File: config.mk
export PLATFORM = asap7
export DESIGN_NAME = qsincos
export DESIGN_NICKNAME = d
export VERILOG_FILES = /design/src/rtl/qsincos.sv
export SDC_FILE = /design/constraint.sdc
export NUM_CORES = 1
export LEC_CHECK = 0
export BUFFER_PORTS_ARGS = -buffer_cell BUFx4_ASAP7_75t_R
export CELL_PAD_IN_SITES_DETAIL_PLACEMENT = 1
export CELL_PAD_IN_SITES_GLOBAL_PLACEMENT = 2
export CORE_ASPECT_RATIO = 1.25
export CORE_MARGIN = 2.5
export CORE_UTILIZATION = 40
export CORNER = BC
export CTS_CLUSTER_SIZE = 28
export DETAILED_ROUTE_END_ITERATION = 10
export GPL_ROUTABILITY_DRIVEN = 0
export PLACE_DENSITY_LB_ADDON = 0.1
export SYNTH_ARGS = -nofsm -noshare
export SYNTH_HDL_FRONTEND = slang
export SYNTH_SLANG_ARGS = --single-unit
export TNS_END_PERCENT = 100
File: constraint.sdc
# times in ps, capacitances in fF
create_clock -name clock -period 1260 [get_ports clock]
set_input_delay 0 -clock clock [delete_from_list [all_inputs] [get_ports clock]]
set_output_delay 0 -clock clock [all_outputs]
set_load 2 [all_outputs]
File: src/rtl/qsincos.sv
// Iterative CORDIC sine/cosine generator: Q10 radian angle in, Q10 cos/sin out.
// One micro-rotation per clock; the input angle is folded into [-pi/2, pi/2] first.
module qsincos #(
  parameter int DATA_SIZE  = 32,
  parameter int ITERATIONS = 10
) (
  input  logic                        clock,
  input  logic                        reset,
  input  logic                        start_signal,
  input  logic signed [DATA_SIZE-1:0] angle,
  output logic signed [DATA_SIZE-1:0] cos_out,
  output logic signed [DATA_SIZE-1:0] sin_out,
  output logic                        done_signal,
  output logic                        busy
);

  typedef logic signed [DATA_SIZE-1:0] data_t;

  localparam data_t HALF_PI = data_t'(1608);
  localparam data_t PI      = data_t'(3217);
  localparam data_t GAIN_K  = data_t'(622);
  localparam logic [3:0] ITER_LAST = 4'(ITERATIONS - 1);

  typedef enum logic [2:0] {IDLE, PREP, ITER, POST, WRITE} state_t;

  state_t      state, state_next;
  data_t       angle_lat;
  data_t       x, y, z;
  logic [3:0]  i;
  logic        negate;

  data_t       angle_clamped, z_fold, x_sh, y_sh;
  logic        negate_fold;

  function automatic data_t atan_lut(input logic [3:0] idx);
    case (idx)
      4'd0:    atan_lut = data_t'(804);
      4'd1:    atan_lut = data_t'(475);
      4'd2:    atan_lut = data_t'(251);
      4'd3:    atan_lut = data_t'(127);
      4'd4:    atan_lut = data_t'(64);
      4'd5:    atan_lut = data_t'(32);
      4'd6:    atan_lut = data_t'(16);
      4'd7:    atan_lut = data_t'(8);
      4'd8:    atan_lut = data_t'(4);
      4'd9:    atan_lut = data_t'(2);
      default: atan_lut = '0;
    endcase
  endfunction

  function automatic data_t clamp_angle(input data_t a);
    if (a > PI)       clamp_angle = PI;
    else if (a < -PI) clamp_angle = -PI;
    else              clamp_angle = a;
  endfunction

  // Quadrant folding: angles beyond +/-pi/2 are rotated by pi and the result negated.
  always_comb begin
    angle_clamped = clamp_angle(angle_lat);
    z_fold        = angle_clamped;
    negate_fold   = 1'b0;
    if (angle_clamped > HALF_PI) begin
      z_fold      = angle_clamped - PI;
      negate_fold = 1'b1;
    end else if (angle_clamped < -HALF_PI) begin
      z_fold      = angle_clamped + PI;
      negate_fold = 1'b1;
    end
    x_sh = x >>> i;
    y_sh = y >>> i;
  end

  always_comb begin
    state_next = state;
    case (state)
      IDLE:    if (start_signal) state_next = PREP;
      PREP:    state_next = ITER;
      ITER:    if (i == ITER_LAST) state_next = POST;
      POST:    state_next = WRITE;
      WRITE:   state_next = IDLE;
      default: state_next = IDLE;
    endcase
  end

  always_ff @(posedge clock or posedge reset) begin
    if (reset) state <= IDLE;
    else       state <= state_next;
  end

  always_ff @(posedge clock or posedge reset) begin
    if (reset) begin
      angle_lat <= '0;
      x         <= '0;
      y         <= '0;
      z         <= '0;
      i         <= '0;
      negate    <= 1'b0;
      cos_out   <= '0;
      sin_out   <= '0;
    end else begin
      case (state)
        IDLE: if (start_signal) angle_lat <= angle;
        PREP: begin
          z      <= z_fold;
          negate <= negate_fold;
          x      <= GAIN_K;
          y      <= '0;
          i      <= '0;
        end
        ITER: begin
          if (!z[DATA_SIZE-1]) begin
            x <= x - y_sh;
            y <= y + x_sh;
            z <= z - atan_lut(i);
          end else begin
            x <= x + y_sh;
            y <= y - x_sh;
            z <= z + atan_lut(i);
          end
          i <= i + 4'd1;
        end
        POST: begin
          cos_out <= negate ? -x : x;
          sin_out <= negate ? -y : y;
        end
        default: ;
      endcase
    end
  end

  assign done_signal = (state == WRITE);
  assign busy        = (state != IDLE);

endmodule

==> results of run 1 <==
-- worst min-delay path by stage --
stage                 startpoint            end  slack (ps)  cells after the start
finish                 angle[13]  angle_lat[13]           7                      7
global route           angle[21]  angle_lat[21]           4                      7
CTS                 start_signal  angle_lat[31]           1                      6
detailed placement     angle[25]  angle_lat[25]          22                      2
global placement       angle[14]  angle_lat[14]          22                      2
floorplan               angle[6]   angle_lat[6]           5                      1
-- timing repair --
item | CTS | global route
hold endpoints to repair | 89 | 2
setup buffers | 0 | 0
setup endpoints to repair | 0 | 0
hold buffers | 167 | 1
-- routing by layer --
layer	track usage	share of wire	vias to the layer above
M3	0.241	0.52	1556
M4	0.0185	0.060	156
M1	-	-	11838
M6	0	0	0
M5	0.0214	0.023	0
M2	0.246	0.39	19454
M7	0	0	-
-- registers in the layout, summed over array words and instances, names as in the netlist --
signal	flops
i	4
state	3
cos_out	32
angle_lat	32
z	32
x	32
y	32
sin_out	32
negate	1
-- final cells by class --
type,count,area [sq um],share of cell area
tap,318,9.27,0.0222
inverter,188,8.34,0.0200
sequential,200,75.8,0.182
clock buffer,18,5.54,0.0133
clock inverter,14,3.97,0.00950
timing repair buffer,288,24.4,0.0584
tie,200,8.75,0.0210
multi-input combinational,2530,281,0.674
-- worst max-delay path, cell delays in order (launching register included) --
cell and delay (ps):
DFFASRHQNx1_ASAP7_75t_R 101, BUFx6f_ASAP7_75t_R 41, OA211x2_ASAP7_75t_R 59, OR3x1_ASAP7_75t_R 30
AO22x1_ASAP7_75t_R 31, AOI211x1_ASAP7_75t_R 21, AND5x1_ASAP7_75t_R 96, AOI211x1_ASAP7_75t_R 68
OA211x2_ASAP7_75t_R 41, AO21x1_ASAP7_75t_R 20, AO221x1_ASAP7_75t_R 29, OA211x2_ASAP7_75t_R 28
OR3x1_ASAP7_75t_R 27, AO221x1_ASAP7_75t_R 24, XNOR2x2_ASAP7_75t_R 23, AND3x1_ASAP7_75t_R 18
AO21x1_ASAP7_75t_R 12
-- layout by cell type (no fill, tap or decap), types with 46 or more instances in the layout --
| cell type | n |
|---|---|
| AND2x2_ASAP7_75t_R | 170 |
| AND3x1_ASAP7_75t_R | 190 |
| AND4x1_ASAP7_75t_R | 57 |
| AO21x1_ASAP7_75t_R | 274 |
| AO22x1_ASAP7_75t_R | 68 |
| AOI21x1_ASAP7_75t_R | 63 |
| BUFx2_ASAP7_75t_R | 168 |
| BUFx4_ASAP7_75t_R | 100 |
| DFFASRHQNx1_ASAP7_75t_R | 200 |
| INVx1_ASAP7_75t_R | 181 |
| MAJx2_ASAP7_75t_R | 46 |
| NAND2x1_ASAP7_75t_R | 234 |
| NOR2x1_ASAP7_75t_R | 99 |
| OA211x2_ASAP7_75t_R | 123 |
| OA21x2_ASAP7_75t_R | 215 |
| OAI21x1_ASAP7_75t_R | 115 |
| OR2x2_ASAP7_75t_R | 76 |
| OR3x1_ASAP7_75t_R | 164 |
| OR4x1_ASAP7_75t_R | 86 |
| TIEHIx1_ASAP7_75t_R | 200 |
| XNOR2x2_ASAP7_75t_R | 177 |
-- cells by family (layout without fill, tap and decap cells) --
logic type / after synthesis / count (layout) / synth area share
other cells: 1 / 200 / 0.000113
simple gates: 1189 / 1189 / 0.288
buf+inv: 453 / 508 / 0.0744
flops: 200 / 200 / 0.197
fa+ha+maj: 52 / 52 / 0.0188
xor+xnor: 219 / 219 / 0.0913
compound gates: 1070 / 1070 / 0.330
-- per-stage QoR --
| stage | instance area [sq um] | util | worst slack (ps) |
|---|---|---|---|
| floorplan | 394 | - | 701 |
| global placement | 396 | 0.416 | 553 |
| detailed placement | 396 | 0.416 | 540 |
| CTS | 417 | 0.439 | 536 |
| global route | 417 | 0.439 | 507 |
| finish | 417 | 0.439 | 470 |
==> reports/summary.md, run 1 <==
The run finished, with violations left. The final reports fail on slew limit. For this block, wires on M2 add up to 4860 microns.

The HPWL after detailed placement was 9140 microns. After detailed routing, the average wire length per cell comes to 3.28 microns. CTS saw 200 sinks. The logs give 0.197 for the sequential fraction of the synthesis area and 3756 for the filler-free cell count of the finished design. Gates resized during post-CTS repair numbered 0. The cell count after synthesis came out at 3184. In this run the critical register-to-register path is captured at x[26]. Critical path data arrival time: 841 ps. Port buffering added 100 buffers. Yosys attributes the largest share of cell area to DFFASRHQNx1_ASAP7_75t_R 20%, XNOR2x2_ASAP7_75t_R 7.4%, AO21x1_ASAP7_75t_R 6.2%. Summed over all nets, wire length on M4 after detailed routing comes to 737 microns.

Final-report hold violation count: 0. Setup repair after global routing left no endpoint under its margin. The classification of the worst-slack hold path was input port to flop. The logs give 950 sq um for the core area and 127 for the floorplan row count. Ratio of cells with drive above 1 in the final layout: 0.368.

Top cell type by total area after synthesis: DFFASRHQNx1_ASAP7_75t_R. The routed design uses 6430 microns of M3 wire. Die extent in y: 39.7 microns. Using the TritonRoute via totals, the vias-per-cell ratio works out to 8.79. Synthesis inferred 200 register bits. At the end of the flow, the number of nets in the layout was 3466. At the pin with the least slew margin, the transition time is 336 ps. The first detailed-routing pass ran for 4 iterations. X dimension of the die: 32.8 microns.

After filler insertion, the fill cell instance count of the layout stands at 6279. For this block, the initial DRC count from the detailed router was 706. The worst register-to-register path has a setup slack of 470 ps. The fraction of registers with async set/reset is 1.00. The routed wire length was 12300 microns. The tools report the source of the worst register-to-register timing path as i[1]. The relative max-transition margin came out at -0.0498. Counting instances in the post-synthesis netlist gives the leading cell types as 274 x AO21x1_ASAP7_75t_R, 236 x BUFx2_ASAP7_75t_R, 234 x NAND2x1_ASAP7_75t_R.

TritonCTS built the clock tree. Yosys instantiated no cell more often than AO21x1_ASAP7_75t_R. The tools report the total negative slack as 0 ps. The maximum fanout encountered on the critical timing path works out to 117. The final-report max-slew violation count was 41; the post-detailed-route count of antenna-violating nets was 0.

The area share of the largest cell type after synthesis works out to 0.197. The count of antenna diodes in the layout was 0; the worst slack on hold paths was 7.02 ps. Derived from the worst setup path, the maximum achievable clock frequency is 1270 MHz. The root buffer cell chosen for the clock tree is BUFx8_ASAP7_75t_R.

The clock reaches the later pin of the worst-skew pair after 71 ps. For the worst setup skew after layout, the log shows 10.0 ps. Compared with the post-synthesis result, the final layout area differs by 8.18%. The logs give 1 for the count of warnings emitted by yosys and 1312 ps for the worst path required time. Count of unresolved DRC violations after routing: 0. The most critical setup path has its startpoint at i[1]. Number of global-route vias before repair: 29741.

Following the worst setup path forward leads to its endpoint at x[26]. The critical path is of the flop to flop type. The floorplan die area was 0.00130 sq mm; the count of cells along the worst register-to-register path was 16.

The total overflow left after global routing is 0. For the total global-route track usage, the log shows 0.110. The endpoint type of the worst setup path is a flop.

The post-route clock period utilization works out to 0.627. Entering global routing, the biggest net connects 118 pins. Number of buffers created by CTS: 17. The synthesized area per cell was 0.121 sq um. For the deepest clock path buffer count, the log shows 2. Across all layers, the routed design uses 33004 vias.

For this design the top-level I/O count stands at 101. The run gives 0 as the final count of negative-setup-slack endpoints. The mapped netlist covers 386 sq um. The global-route wire length before repair is 17900 microns, and the clock slew seen by the registers of the worst setup and hold paths is 20 ps. The most used flip-flop cell after synthesis is DFFASRHQNx1_ASAP7_75t_R.

The worst path in the final design needs a cycle of 790 ps, including I/O delays and setup. Number of H-tree branching levels: 4. The reported max-cap violation count was 0; the initial cell density of the core was 0.406.

STA classifies the critical path startpoint as a flop. The netlist uses 50 different library cells. For the count of placed standard cells including taps, the log shows 3556.
Power of run 1 is not shown: default switching activity piles up to over one toggle a cycle in this logic, so the estimate is an artifact.
==> run 2: changes to the inputs <==
==> constraint.sdc (replaced) <==
# times in ps, capacitances in fF
create_clock -name clock -period 826 [get_ports clock]
set_input_delay 0 -clock clock [delete_from_list [all_inputs] [get_ports clock]]
set_output_delay 0 -clock clock [all_outputs]
set_load 2 [all_outputs]
==> run 2 against run 1 <==
Critical endpoint unchanged; via count fell by 1.0%; non-clock buffer count rose by 6; flip-flop and latch count stayed put; the flow now finishes without violations.
==> reports/summary.md, run 2 (synthesis gave the netlist of run 1 again) <==
The run finished with clean final reports. The tools report the cell at the root of the clock tree as BUFx8_ASAP7_75t_R. In the layout the commonest cells are 274 x AO21x1_ASAP7_75t_R, 234 x NAND2x1_ASAP7_75t_R, 215 x OA21x2_ASAP7_75t_R. The total setup buffers inserted after CTS was 0. Clock tree synthesis inserted a total of 17 buffers.

The number of I/O port buffers was 100. Once detail routing completed, the nets flagged for antenna violations numbered 0. For the number of filler instances in the final layout, the log shows 6295. The uppermost layer routed is M5. In the routed layout, each cell is associated on average with a via count of 8.68. DRC marker count from the first detailed-route iteration: 737.

The initial cell density of the core was 0.406; the x dimension of the die was 32.8 microns. In the final layout, flip-flops and latches occupy 75.8 sq um. The maximum fanout encountered on the critical timing path came out at 94. Number of H-tree branching levels: 4.

TritonCTS built the clock tree. The run gives 0.213 as the relative max-transition margin. The ratio of cells with drive above 1 in the final layout was 0.369; the average wire length per cell after detail routing was 3.27 microns. Length of routed wiring on M2: 4750 microns.

Setup repair after global routing left no endpoint under its margin. Row generation in the floorplan step produced 127 rows. The run gives 0 as the final count of negative-setup-slack endpoints. The hold path startpoint was start_signal. The source of the worst register-to-register timing path was i[1]. Based on the critical path, the design can be clocked at up to 1490 MHz. Area growth from synthesis to final layout: 8.20%. The worst hold path belongs to the class input port to flop. The critical path in this run is classified as flop to flop. In the routed design, unresolved DRC markers number 0. The most common cell after layout, fill and taps aside was AO21x1_ASAP7_75t_R. 0 antenna diodes ended up in the layout. Delay of the slowest cell on the worst path: 82 ps.

The endpoint type of the worst setup path was a flop. The run gives 281 sq um as the multi-input combinational cell area. The logs give 0 for the final-report hold violation count and 200 for the number of sinks driven by the clock tree. The total negative slack came out at 0 ps. Across the run, the number of max-cap violations was 0. For the worst path required time, the log shows 878 ps.

The critical path goes through BUFx6f -> NAND2x1 -> OA211x2 -> OR3x1 -> AO22x1 -> AO211x2 -> OR4x1 -> OA31x2 -> XOR2x2 -> XNOR2x2 -> AND4x1 -> OA211x2 -> OR3x1 -> AO221x1 -> XNOR2x2 -> AND3x1 -> AO21x1. The final-report max-slew violation count is 0, and the worst setup skew after layout is 8.60 ps. For the vias after detailed routing, the log shows 32659. The tools report the residual overflow from global routing as 0. Among all stages on the critical path, the largest delay is contributed by OR4x1_ASAP7_75t_R. The first TritonRoute pass finished after 4 iterations. Clock slew seen by the registers of the worst setup and hold paths: 15 ps. The final layout contains routed wiring with a total length of 12300 microns. The post-route clock period utilization was 0.814; the latest clock arrival within the worst-skew pair was 70 ps. The number of buffers and inverters on the critical path was 1.

Entering global routing, the biggest net connects 95 pins. The actual transition at the worst max-transition pin came out at 252 ps. 101 I/O pins were placed.

After legalization and detailed placement, the total HPWL measured 9140 microns. The number of nets in the layout is 3472, and the critical path data arrival time is 723 ps. The floorplan die area is 0.00130 sq mm, and the die extent in y is 39.7 microns. The number of global-route vias before repair came out at 29809.

The dominant delay contributor by cell family on the critical path is simple AND/OR/NAND/NOR gates. The worst path needs 672 ps of the cycle, external delays included. The core area came out at 950 sq um.

Detailed routing placed a total of 790 microns of wire on M4. The launching element type of the critical path is a flop. The launch point of the critical path was i[1]. The run gives 0.110 as the total global-route track usage.

After clock tree synthesis, the repair step resized 0 gates. The tools report the deepest clock path buffer count as 2. The run gives 18000 microns as the global-route wire length before repair. In the detailed route, the total length drawn on M3 is 6480 microns.
run 2: cell types whose count changed in the layout (fill, tap and decap cells not counted), sizes merged:
| cell | delta |
|---|---|
| BUF | +6 |
| CKINVDC | -2 |
| INV | +2 |
run 2: path summary, 6_finish.rpt:
| check | to | slack [ps] | cells past startpoint |
|---|---|---|---|
| max in group asynchronous | i[2] | 652 | 9 |
| max reg2reg | x[26] | 154 | 17 |
| min reg2reg | z[1] | 40 | 1 |
| max | x[26] | 154 | 17 |
| min | state[0] | 9 | 6 |
| min in group asynchronous | sin_out[13] | 14 | 8 |
run 2: worst reg2reg max path, delay by kind of cell, from the launching register on:
family,cells,stage delay (ps)
buffers and inverters,1,26
XOR/XNOR,3,90
AO/OA/AOI/OAI,7,223
AND/OR/NAND/NOR,6,270
flip-flops,1,49
run 2: cell type report:
type,count,share of cell area
multi-input cells,2530,0.674
tie cells,200,0.0210
repair buffers,294,0.0603
flip-flops and latches,200,0.182
clock inverters,14,0.00786
clock buffers,18,0.0131
inverters,188,0.0200
well taps,318,0.0222
run 2: what timing repair did:
item                                    4_1_cts  5_1_grt
endpoints found under the setup margin        0        0
hold buffers                                169        0
hold endpoints to repair                    128        0
run 2: through the flow:
stage          hold slack, ps  instance area [sq um]   util  cells  worst slack [ps]
6_report                 8.59                    417  0.439   3762               154
3_3_place_gp             21.8                    396  0.417   3561               184
4_1_cts                 0.716                    417  0.439   3762               178
2_1_floorplan            4.88                    394      -   3383               267
3_5_place_dp             21.9                    396  0.417   3561               181
5_1_grt                  4.09                    417  0.439   3762               153
run 2: layer usage:
layer	GRT usage	up-vias
M4	0.0211	150
M6	0	0
M5	0.0214	0
M3	0.244	1461
M1	-	11853
M7	0	-
M2	0.243	19195
Power of run 2 is left out for the same reason.
==> run 3: changes to the inputs <==
==> constraint.sdc (replaced) <==
# times in ps, capacitances in fF
create_clock -name clock -period 660 [get_ports clock]
set_input_delay 0 -clock clock [delete_from_list [all_inputs] [get_ports clock]]
set_output_delay 0 -clock clock [all_outputs]
set_load 2 [all_outputs]
==> run 3 against run 2 <==
The flow now finishes with violations (slew limit); design area grew 1.2%; clock-buffer cell count is 2 higher; non-clock buffer count up 50; register-to-register slack got worse by 140 ps; hold slack better by 1.2 ps; critical path type unchanged; sequential share of layout area decreased by 0.22 points; die area stayed put; highest routed layer is now M6; flip-flop and latch count is the same; first-iteration DRC count up 7.9%; largest cell class unchanged; critical endpoint is now y[28].
==> reports/summary.md, run 3 (synthesis gave the netlist of run 1 again) <==
TritonCTS built the clock tree. Source of the worst register-to-register timing path: i[0]. In this run the worst hold path is classified as input port to flop. The logs give 795 for the DRC marker count from the first detailed-route iteration and 401 sq um for the standard cell area after detailed placement. The core area was 950 sq um. The endpoint identified for the worst register-to-register timing path is y[28]. The final design area excluding fillers came out at 422 sq um.

0 antenna diodes ended up in the layout. The critical path goes through BUFx6f -> NOR2x1 -> BUFx6f -> AO22x1 -> OR5x1 -> AO211x2 -> OR5x1 -> OA31x2 -> XOR2x2 -> XNOR2x2 -> OR4x1 -> OR4x1 -> OAI21x1 -> AOI211x1 -> XOR2x2 -> AND3x1 -> AO21x1. The post-route clock period utilization was 0.985; the die extent in y was 39.7 microns. The routed design could run at a clock period as short as 650 ps. On the critical path the largest part of the delay comes from simple AND/OR/NAND/NOR gates.

The floorplan step defined a die boundary enclosing 0.00130 sq mm. The library cell used most frequently in the layout, excluding fill and tap cells, is AO21x1_ASAP7_75t_R. The run finished, with violations left. On the final layout, the worst hold slack is 9.80 ps.

For hold timing, the worst endpoint is angle_lat[20]. In the layout the commonest cells are 274 x AO21x1_ASAP7_75t_R, 234 x NAND2x1_ASAP7_75t_R, 215 x OA21x2_ASAP7_75t_R. In this run the count of I/O pins placed on the die edge is 101. The worst setup path is of the flop to flop kind. The total negative slack was 0 ps; the deepest clock path buffer count was 2. The routed via count divided by cell count works out to 8.67. The root buffer cell chosen for the clock tree is BUFx8_ASAP7_75t_R. The final reports fail on slew limit. Buffers placed on the I/O ports in this run total 100.

Dividing the detail-routed wire length by the instance count gives 3.28 microns. Measured in cells, the most critical reg-to-reg path has a length of 17. The first global-routing pass estimated 18200 microns of wire. The routed wire length is 12500 microns. The setup slack of the worst register-to-register path was 10 ps; the total global-route track usage was 0.112.

Setup repair after global routing left no endpoint under its margin. The HPWL after detailed placement is 9430 microns. The H-tree was split into 4 levels. The routed layout has 33056 vias. Along the worst path, the maximum fanout reaches 77. In this run the most critical hold path is launched from angle[20]. Together, buffers and inverters on the worst path number 2.

The delay of the slowest cell on the worst path works out to 71 ps. The tools report the launching element type of the critical path as a flop. The ratio of cells with drive above 1 in the final layout was 0.378. The hold buffer count at CTS came out at 168.

The relative max-transition margin came out at -0.0523. After floorplanning, the core was divided into 127 placement rows. The critical path data arrival time was 699 ps. Number of nets in the layout: 3522. Derived from the worst setup path, the maximum achievable clock frequency is 1540 MHz. The run gives 81 ps as the latest clock arrival within the worst-skew pair. The die is 32.8 microns wide. Relative to the synthesized area, the layout overhead comes to 9.50%. The first TritonRoute pass finished after 5 iterations. Actual transition at the worst max-transition pin: 337 ps. The number of filler instances in the final layout was 6340; the post-detailed-route count of antenna-violating nets was 0. The initial cell density of the core was 0.406; the count of unresolved DRC violations after routing was 0. The number of gates resized after cts was 0. The number of global-route vias before repair was 30238. The largest individual stage delay along the critical path comes from the cell NOR2x1_ASAP7_75t_R.

The reported max-cap violation count is 0, and the clock slew seen by the registers of the worst setup and hold paths is 16 ps. The largest net degree at the start of global routing was 87. Counting the buffers created by CTS gives 17.

The final-report max-slew violation count was 15; the final count of negative-setup-slack endpoints was 0. The worst path required time was 709 ps. The total overflow left after global routing is 0.

The total setup buffers inserted after CTS is 0. For the final database, setup skew stands at 22.5 ps. Final-report hold violation count: 0.

The count of cells along the worst hold path works out to 7. The endpoint type of the worst setup path was a flop. Counting every sink on the clock net gives 200.
-- run 3: changes by cell type in the layout (fill, tap and decap cells not counted) --
cell / previous run / this run
BUFx12_ASAP7_75t_R: 0 / 2
BUFx16f_ASAP7_75t_R: 16 / 17
BUFx3_ASAP7_75t_R: 17 / 61
BUFx6f_ASAP7_75t_R: 8 / 14
BUFx8_ASAP7_75t_R: 2 / 1
CKINVDCx5p33_ASAP7_75t_R: 1 / 4
CKINVDCx6p67_ASAP7_75t_R: 4 / 1
INVx3_ASAP7_75t_R: 1 / 2
INVx4_ASAP7_75t_R: 1 / 0
INVx5_ASAP7_75t_R: 5 / 3
-- run 3: through the flow --
stage,setup WS [ps],std cells,util
2_1_floorplan,101,3383,-
3_3_place_gp,47.9,3611,0.422
3_5_place_dp,44.9,3611,0.422
4_1_cts,42.2,3811,0.444
5_1_grt,12.5,3812,0.445
6_report,9.70,3812,0.445
-- run 3: worst max path at each step --
stage | start | endpoint | slack (ps) | depth (start not counted)
detailed placement | i[0] | x[29] | 45 | 18
global route | i[0] | x[26] | 12 | 18
finish | i[0] | y[28] | 10 | 17
CTS | i[0] | y[28] | 42 | 17
floorplan | i[2] | z[31] | 101 | 22
global placement | i[0] | x[29] | 48 | 18
-- run 3: per-layer routing --
metal | vias to the layer above | global-route usage | routed length (microns)
M1 | 11950 | - | -
M2 | 19360 | 0.247 | 4770
M3 | 1593 | 0.249 | 6620
M4 | 151 | 0.0238 | 877
M5 | 2 | 0.0173 | 216
M6 | 0 | 0 | 8
M7 | - | 0 | 0
-- run 3: cell type report --
class                           count  area [sq um]  share of cell area
Tap cell                          318          9.27              0.0220
Timing Repair Buffer              344          30.2              0.0714
Clock inverter                     12          2.97             0.00704
Tie cell                          200          8.75              0.0207
Inverter                          188          8.34              0.0197
Clock buffer                       20          5.85              0.0138
Multi-Input combinational cell   2530           281               0.666
Sequential cell                   200          75.8               0.180
-- run 3: worst reg2reg max path: stages, from the launching register on --
cell	delay, ps
DFFASRHQNx1_ASAP7_75t_R	49
BUFx6f_ASAP7_75t_R	29
NOR2x1_ASAP7_75t_R	107
BUFx6f_ASAP7_75t_R	36
AO22x1_ASAP7_75t_R	29
OR5x1_ASAP7_75t_R	45
AO211x2_ASAP7_75t_R	30
OR5x1_ASAP7_75t_R	41
OA31x2_ASAP7_75t_R	33
XOR2x2_ASAP7_75t_R	41
XNOR2x2_ASAP7_75t_R	36
OR4x1_ASAP7_75t_R	32
OR4x1_ASAP7_75t_R	33
OAI21x1_ASAP7_75t_R	16
AOI211x1_ASAP7_75t_R	17
XOR2x2_ASAP7_75t_R	30
AND3x1_ASAP7_75t_R	19
AO21x1_ASAP7_75t_R	13
Power of run 3 is left out for the same reason.
